===== config.mk =====
export PLATFORM = ihp-sg13g2
export DESIGN_NAME = idc_mod2_tx
export DESIGN_NICKNAME = d
export VERILOG_FILES = /design/src/rtl/idc_mod2_tx.sv
export SDC_FILE = /design/constraint.sdc
export NUM_CORES = 1
export LEC_CHECK = 0
export ABC_CLOCK_PERIOD_IN_PS = 4000
export CAP_MARGIN = 20
export CORE_MARGIN = 20
export CORE_UTILIZATION = 30
export CTS_CLUSTER_SIZE = 7
export DETAILED_ROUTE_END_ITERATION = 8
export DONT_BUFFER_PORTS = 1
export PLACE_DENSITY_LB_ADDON = 0.12
export SLEW_MARGIN = 20
export SYNTH_ARGS = -nofsm -noshare
export SYNTH_HDL_FRONTEND = slang
export SYNTH_SLANG_ARGS = --single-unit

===== constraint.sdc =====
create_clock -name clk_state -period 4 [get_ports clk_state]
set_clock_uncertainty 0.05 [all_clocks]
set_input_delay 0.2 -clock clk_state [delete_from_list [all_inputs] [get_ports clk_state]]
set_output_delay 0.2 -clock clk_state [all_outputs]
set_load 0.05 [all_outputs]

===== src/rtl/idc_mod2_tx.sv =====
// Second-order incremental delta-sigma modulator producing 2*M-1 bits per conversion.
// Optional integrator saturation with sticky overflow flag: define IDC_MOD_SAT_EN.
module idc_mod2_tx #(
  parameter int unsigned W  = 16,
  parameter int unsigned IW = W + 4
) (
  input  logic                clk_state,
  input  logic                rstb_raw,
  input  logic                start,
  input  logic signed [W-1:0] x_in,
  input  logic [9:0]          M_in,
  output logic                ready,
  output logic                busy,
  output logic                filt_rst,
  output logic                d_out,
  output logic                bit_valid,
  output logic                done,
  output logic                ovf
);

  localparam logic [1:0] StIdle = 2'd0;
  localparam logic [1:0] StClr  = 2'd1;
  localparam logic [1:0] StRun  = 2'd2;
  localparam logic [1:0] StDone = 2'd3;

  localparam logic signed [IW-1:0] LpFs = {{(IW-W){1'b0}}, 1'b1, {(W-1){1'b0}}};

  logic [1:0]           r_state, w_state_nxt;
  logic signed [W-1:0]  r_x;
  logic [9:0]           r_m, r_cnt, w_m_eff;
  logic signed [IW-1:0] r_u1, r_u2;
  logic signed [IW-1:0] w_u1_op, w_u2_op, w_x_ext, w_fb, w_e, w_u1_nxt, w_u2_nxt;
  logic                 r_d, r_bv, w_v, w_last, w_step;
  logic [10:0]          w_last_idx;

  always_comb begin
    if (M_in == 10'd0)        w_m_eff = 10'd1;
    else if (M_in > 10'd512)  w_m_eff = 10'd512;
    else                      w_m_eff = M_in;
  end

  assign w_last_idx = {r_m, 1'b0} - 11'd2;
  assign w_last     = ({1'b0, r_cnt} == w_last_idx);

  // The CLR->RUN edge emits bit 0 from cleared integrators; later RUN edges emit the rest.
  assign w_step  = (r_state == StClr) || ((r_state == StRun) && !w_last);
  assign w_u1_op = (r_state == StClr) ? '0 : r_u1;
  assign w_u2_op = (r_state == StClr) ? '0 : r_u2;
  assign w_x_ext = {{(IW-W){r_x[W-1]}}, r_x};
  assign w_v     = ~w_u2_op[IW-1];
  assign w_fb    = w_v ? LpFs : -LpFs;
  assign w_e     = w_x_ext - w_fb;

`ifdef IDC_MOD_SAT_EN
  localparam logic signed [IW+1:0] LpMax = {3'b000, {(IW-1){1'b1}}};
  localparam logic signed [IW+1:0] LpMin = -LpMax;

  logic signed [IW+1:0] w_u1_sum, w_u2_sum;
  logic                 w_clamp1, w_clamp2, r_ovf;

  always_comb begin
    w_clamp1 = 1'b0;
    w_clamp2 = 1'b0;
    w_u1_sum = {{2{w_u1_op[IW-1]}}, w_u1_op} + {{2{w_e[IW-1]}}, w_e};
    if (w_u1_sum > LpMax) begin
      w_u1_nxt = LpMax[IW-1:0];
      w_clamp1 = 1'b1;
    end else if (w_u1_sum < LpMin) begin
      w_u1_nxt = LpMin[IW-1:0];
      w_clamp1 = 1'b1;
    end else begin
      w_u1_nxt = w_u1_sum[IW-1:0];
    end
    w_u2_sum = {{2{w_u2_op[IW-1]}}, w_u2_op} + {{2{w_u1_nxt[IW-1]}}, w_u1_nxt}
             - {{2{w_fb[IW-1]}}, w_fb};
    if (w_u2_sum > LpMax) begin
      w_u2_nxt = LpMax[IW-1:0];
      w_clamp2 = 1'b1;
    end else if (w_u2_sum < LpMin) begin
      w_u2_nxt = LpMin[IW-1:0];
      w_clamp2 = 1'b1;
    end else begin
      w_u2_nxt = w_u2_sum[IW-1:0];
    end
  end

  always_ff @(posedge clk_state or negedge rstb_raw) begin
    if (!rstb_raw) begin
      r_ovf <= 1'b0;
    end else if (r_state == StClr) begin
      r_ovf <= 1'b0;
    end else if (w_step && (w_clamp1 || w_clamp2)) begin
      r_ovf <= 1'b1;
    end
  end

  assign ovf = r_ovf;
`else
  always_comb begin
    w_u1_nxt = w_u1_op + w_e;
    w_u2_nxt = w_u2_op + w_u1_nxt - w_fb;
  end

  assign ovf = 1'b0;
`endif

  always_comb begin
    w_state_nxt = r_state;
    case (r_state)
      StIdle:  if (start) w_state_nxt = StClr;
      StClr:   w_state_nxt = StRun;
      StRun:   if (w_last) w_state_nxt = StDone;
      StDone:  w_state_nxt = StIdle;
      default: w_state_nxt = StIdle;
    endcase
  end

  always_ff @(posedge clk_state or negedge rstb_raw) begin
    if (!rstb_raw) begin
      r_state <= StIdle;
      r_x     <= '0;
      r_m     <= 10'd1;
      r_cnt   <= '0;
      r_u1    <= '0;
      r_u2    <= '0;
      r_d     <= 1'b0;
      r_bv    <= 1'b0;
    end else begin
      r_state <= w_state_nxt;
      if ((r_state == StIdle) && start) begin
        r_x <= x_in;
        r_m <= w_m_eff;
      end
      if (w_step) begin
        r_u1  <= w_u1_nxt;
        r_u2  <= w_u2_nxt;
        r_d   <= w_v;
        r_bv  <= 1'b1;
        r_cnt <= (r_state == StClr) ? 10'd0 : r_cnt + 10'd1;
      end else if (r_state == StRun) begin
        r_bv <= 1'b0;
      end
    end
  end

  assign ready     = (r_state == StIdle);
  assign busy      = (r_state == StClr) || (r_state == StRun);
  assign filt_rst  = (r_state == StIdle) || (r_state == StClr);
  assign done      = (r_state == StDone);
  assign d_out     = r_d;
  assign bit_valid = r_bv;

endmodule

==> reports/metrics.yaml, run 1 <==
status: "complete, but fails checks"
violations: "negative hold slack, max-fanout violations"
num_rows: 55
synth_top_area_cell: "dfrbpq_1"
grt_max_degree: 81
max_cap_viol_count: 0
synth.avg_cell_area_sq_um: 12.7
synth_area_sq_um: 13300
place.gp.congestion: 0.489
layout_common_cells: "o21ai_1 (144), nand2_1 (104), nor2_1 (93)"
nWellTaps: 0
cp_slowest_cell: "mux4_1"
start_util_pct: 30.5
clkLatencyLatePin_ns: 0.30
track_usage_pct: 6.20
cts_tree: "built"
synth.top_cell.area_share_pct: 29.4
top_layer_used: "Metal4"
cp_max_fo: 8
ys.flop_type: "dfrbpq_1"
worstPathRequired_ns: 4.13
antenna_left: 0
drt-initial-drc-count: 321
cts_sinks: 80
yosys_register_bits: 80
synthCells: 1050
drt-wirelength-per-cell_um: 26.8
drv_fanout: 1
synth_area_leaders: "dfrbpq_1 (29%), o21ai_1 (9.8%), nand2_1 (5.7%)"
wl_metal2_um: 15300
yosysSeqAreaShare_pct: 29.4
critical_path_class: "register to register"
viasPerCell: 6.51
fmax_mhz: 277
diodes: 0
layout_commonest_cell: "o21ai_1"
overflow: 0
multiInputGateArea_sq_um: 8300
drive_above_1_share_pct: 2.96
clockBufferDepth: 2
hold_ws_ns: -0.0326
routed_wl_um: 29000
min_path_type: "input port to async pin"
cpMostUsedCell: "a221oi_1"
synth_fp_nets: 1079
ys_warn_count: 1
slew_headroom_pct: 75.7
rsz0062_at_grt: "false"
synth_cell_types: 38
die_y_um: 251
slowest_delay_ns: 0.31
io_buffers: 0
n_fill_cell: 2958
drtPass1Iterations: 4
htree_levels: 4
ios: 36
period_needed_ns: 3.61
metal4_length_um: 422
path_cells: "nor2b_2 -> buf_2 -> buf_2 -> buf_1 -> or4_1 -> a21o_1 -> nand3_1 -> nor3_1 -> or2_1 -> mux4_1 -> a221oi_1 -> a221oi_1 -> a21o_1 -> a221oi_1 -> o21ai_1 -> a221oi_1 -> o21ai_1 -> a21oi_2 -> xnor2_1 -> o21ai_1"
finalSetupViolations: 0
endpoint_kind: "register"
fp.dieArea_sq_um: 63000
place_hpwl_um: 21800
drc: 0
slew_violations: 0
tns_ns: 0
cts_resized: 0
core_sq_um: 43800
crit_path_start_kind: "register"
wl_metal3_um: 13200
arrival_ns: 3.73
syn2layout_area_growth_pct: 7.59
grt_pass1_wl_um: 46200
cts.reportedPaths.clkPinSlew_ns: 0.03
vias: 7035
period_share_pct: 90.1
cp_num_buf_inv: 3
cts_root_buf: "buf_8"
seq_area_sq_um: 3920
grt_antenna_before_repair: 0
grt_pass1_vias: 7223
tightest_slew_ns: 0.609
hold_viol: 65
die_x_um: 251
nets: 1112
cts_buffers: 17
path_delay_family: "compound AO/OA/AOI/OAI gates"
[worst register-to-register path: cells and delay by family (launching register included)]
kind | cells | stage delay (ns)
AOI/OAI and AO/OA | 10 | 1.42
and+or+nand+nor | 5 | 0.95
buffers and inverters | 3 | 0.45
muxes | 1 | 0.31
DFF | 1 | 0.22
xor gates and xnor gates | 1 | 0.10
[kinds of logic (layout without fill, tap and decap cells)]
kind of cell              after synthesis  count (layout)  synth area share [%]
AOI/OAI and AO/OA                     302             302                  23.1
xor gates and xnor gates               76              76                  8.27
buffers and inverters                 144             175                  8.39
DFF                                    80              80                  29.4
muxes                                  21              21                  3.00
other                                   1               1                0.0544
and+or+nand+nor                       426             426                  27.9
[state kept, by name, summed over array words and instances, names as in the netlist]
register and count:
r_x 16, d_out 1, r_m 10, r_u2 20
r_state 2, r_u1 20, r_cnt 10, bit_valid 1
[cell type report]
class,instances,area share (%)
Clock buffer,17,5.22
Inverter,47,1.79
Multi-Input combinational cell,825,57.8
Sequential cell,80,27.3
Tie cell,1,0.0505
Timing Repair Buffer,111,7.83
[stage by stage]
step / cell area (sq um) / hold WS, ns / utilization (%) / setup WS (ns) / cells
6_report: 14400 / -0.0326 / 32.8 / 0.395 / 1081
5_1_grt: 14400 / 0.0367 / 32.8 / 0.00944 / 1081
4_1_cts: 14300 / 0.00668 / 32.7 / 0.239 / 1079
3_5_place_dp: 13100 / 0.233 / 29.8 / 0.290 / 1029
3_3_place_gp: 13100 / 0.227 / 29.8 / 0.373 / 1029
2_1_floorplan: 13300 / 0.220 / - / 1.06 / 1050
[metal layers]
layer   global-route usage [%]  vias up
Metal5                       0        -
Metal4                       0        0
Metal3                    10.4       72
Metal2                    14.8     3217
Metal1                       -     3746
[path summary, 6_finish.rpt]
| check | from | endpoint | slack, ns | cells after the start |
|---|---|---|---|---|
| max reg2reg | r_state[0] | r_u2[19] | 0.39 | 20 |
| min reg2reg | r_m[6] | r_m[6] | 0.24 | 2 |
| max | r_state[0] | r_u2[19] | 0.39 | 20 |
| min in group clk_state | M_in[9] | r_m[3] | 0.02 | 3 |
| min | rstb_raw | r_x[15] | -0.03 | 0 |
| max in group asynchronous | rstb_raw | r_x[2] | 3.88 | 0 |
[what timing repair did]
action,CTS,global route
hold buffers,33,0
setup endpoints to repair,0,2
setup buffers,0,2
endpoints found under the hold margin,27,0
[cells in the mapped netlist, types with 22 or more instances]
master / count
a21o_1: 29
buf_1: 77
dfrbpq_1: 80
nand3_1: 42
nor3_1: 32
a221oi_1: 35
and2_1: 22
inv_1: 46
nor2_1: 93
xnor2_1: 52
xor2_1: 24
nand2b_1: 36
nand2_1: 104
o21ai_1: 144
a21oi_1: 73
Power of run 1 is not shown: default switching activity piles up to over one toggle a cycle in this logic, so the estimate is an artifact.
==> run 2: changes to the inputs <==
--- a/config.mk
+++ b/config.mk
@@ -8,5 +8,4 @@
 export ABC_CLOCK_PERIOD_IN_PS = 4000
 export CAP_MARGIN = 20
-export CORE_MARGIN = 20
 export CORE_UTILIZATION = 30
 export CTS_CLUSTER_SIZE = 7
--- a/constraint.sdc
+++ b/constraint.sdc
@@ -3,3 +3,3 @@
 set_input_delay 0.2 -clock clk_state [delete_from_list [all_inputs] [get_ports clk_state]]
 set_output_delay 0.2 -clock clk_state [all_outputs]
-set_load 0.05 [all_outputs]
+set_load 0.005 [all_outputs]
==> run 2 against run 1 <==
The flow still finishes with violations (negative hold slack, max-fanout violations). Global-route usage about the same. Core utilization is 0.13 points higher. Highest routed layer unchanged. Cell area grew 0.16%. Non-clock buffer count rose by 1. Sequential share of layout area is essentially flat. Critical endpoint unchanged. Worst setup slack got worse by 0.057 ns. Register-to-register slack lost 0.06 ns. Wire length decreased by 2.2%. Critical path type unchanged. First-iteration DRC count is 0.93% higher.
==> reports/metrics.yaml, run 2 (synthesis gave the netlist of run 1 again) <==
status: "complete, but fails checks"  # unchanged
violations: "negative hold slack, max-fanout violations"  # unchanged
track_usage_pct: 6.21  # was 6.20%
cts_resized: 0  # unchanged
crit_path_start_kind: "register"  # unchanged
diodes: 0  # unchanged
overflow: 0  # unchanged
fmax_mhz: 273  # was 277 MHz
min_path_type: "input port to async pin"  # unchanged
cts.reportedPaths.clkPinSlew_ns: 0.03  # about the same
endpoint_kind: "register"  # unchanged
place_hpwl_um: 21100  # was 21,800 um
layout_common_cells: "o21ai_1 (144), nand2_1 (104), nor2_1 (93)"  # unchanged
slew_headroom_pct: 81.4  # was 75.7%
fp.dieArea_sq_um: 60500  # was 63,000 sq um
arrival_ns: 3.80  # was 3.73 ns
cts_buffers: 17  # unchanged
drtPass1Iterations: 4  # unchanged
grt_antenna_before_repair: 0  # unchanged
clockBufferDepth: 2  # unchanged
die_y_um: 246  # was 251 um
ios: 36  # unchanged
cts_sinks: 80  # unchanged
routed_wl_um: 28300  # was 29,000 um
drt-initial-drc-count: 324  # was 321
start_util_pct: 30.5  # about the same
place.gp.congestion: 0.488  # was 0.489
clkLatencyLatePin_ns: 0.31  # was 0.30 ns
grt_pass1_vias: 7174  # was 7,223
tightest_slew_ns: 0.467  # was 0.609 ns
htree_levels: 4  # unchanged
nets: 1113  # was 1,112
vias: 7050  # was 7,035
cts_tree: "built"  # unchanged
antenna_left: 0  # unchanged
hold_ws_ns: -0.0359  # was -0.0326 ns
hold_viol: 36  # was 65
syn2layout_area_growth_pct: 7.76  # was 7.59%
cts_root_buf: "buf_8"  # unchanged
grt_max_degree: 81  # unchanged
rsz0062_at_grt: "false"  # unchanged
drv_fanout: 1  # unchanged
layout_commonest_cell: "o21ai_1"  # unchanged
slew_violations: 0  # unchanged
io_buffers: 0  # unchanged
viasPerCell: 6.52  # was 6.51
drive_above_1_share_pct: 2.68  # was 2.96%
die_x_um: 246  # was 251 um
drc: 0  # unchanged
nWellTaps: 0  # unchanged
grt_pass1_wl_um: 45100  # was 46,200 um
drt-wirelength-per-cell_um: 26.2  # was 26.8 um
max_cap_viol_count: 0  # unchanged
period_needed_ns: 3.66  # was 3.61 ns
tns_ns: 0  # unchanged
period_share_pct: 91.6  # was 90.1%
worstPathRequired_ns: 4.14  # was 4.13 ns
cp_max_fo: 8  # unchanged
top_regs: "r_u1: 20 flops, r_u2: 20 flops, r_x: 16 flops"  # unchanged
num_rows: 55  # unchanged
critical_path_class: "register to register"  # unchanged
core_sq_um: 43700  # was 43,800 sq um
finalSetupViolations: 0  # unchanged
## run 2: cell count changes in the layout (fill, tap and decap cells not counted)
cell and delta:
buf_1 +1, buf_4 -1, buf_2 -2, dlygate4sd3_1 +3
## run 2: path summary, 6_finish.rpt
check	cells past startpoint	startpoint	slack [ns]	to
hold / removal	0	rstb_raw	-0.04	r_u1[18]
setup / recovery	19	r_state[0]	0.34	r_u2[19]
setup reg to reg	19	r_state[0]	0.34	r_u2[19]
min in group clk_state	4	M_in[5]	0.10	r_m[0]
hold reg to reg	2	r_m[6]	0.24	r_m[6]
max in group asynchronous	1	rstb_raw	3.46	r_x[15]
## run 2: cell type report
| class | count | area [sq um] |
|---|---|---|
| sequential | 80 | 3920 |
| timing repair buffer | 112 | 1150 |
| clock buffer | 17 | 749 |
| inverter | 47 | 258 |
| multi-input combinational | 825 | 8300 |
| tie | 1 | 7.26 |
| fill | 2969 | 29300 |
## run 2: per-stage QoR
step           setup WS [ns]  cells  hold slack, ns  area [sq um]  utilization (%)
6_report               0.338   1082         -0.0359         14400             32.9
5_1_grt               0.0149   1082          0.0313         14400             32.9
3_5_place_dp           0.281   1024           0.239         13000             29.8
4_1_cts                0.256   1075         0.00607         14300             32.7
2_1_floorplan           1.06   1050           0.220         13300                -
3_3_place_gp           0.402   1024           0.232         13000             29.8
## run 2: critical path, cell delays in order, from the launching register on
cell and delay [ns]:
dfrbpq_1 0.22, nor2b_2 0.25, buf_2 0.19, buf_1 0.18
or4_1 0.13, a21o_1 0.10, nand3_1 0.14, nor3_1 0.30
or2_1 0.24, mux4_1 0.32, a221oi_1 0.15, a221oi_1 0.10
a21o_1 0.15, a221oi_1 0.22, o21ai_1 0.21, a221oi_1 0.25
o21ai_1 0.12, a21oi_2 0.09, xnor2_1 0.09, o21ai_1 0.06
## run 2: timing repair
action                                 in CTS  in global routing
hold buffers                               34                  2
endpoints found under the hold margin      27                  5
setup buffers                               0                  5
setup endpoints to repair                   0                  1
## run 2: per-layer routing
metal | track usage (%) | wire length (um) | part of all wire [%] | vias to the layer above
Metal1 | - | - | - | 3760
Metal2 | 14.7 | 15100 | 53 | 3227
Metal3 | 10.5 | 13000 | 46 | 63
Metal4 | 0 | 216 | 0.76 | 0
Metal5 | 0 | 0 | 0 | -
Power of run 2 is left out for the same reason.
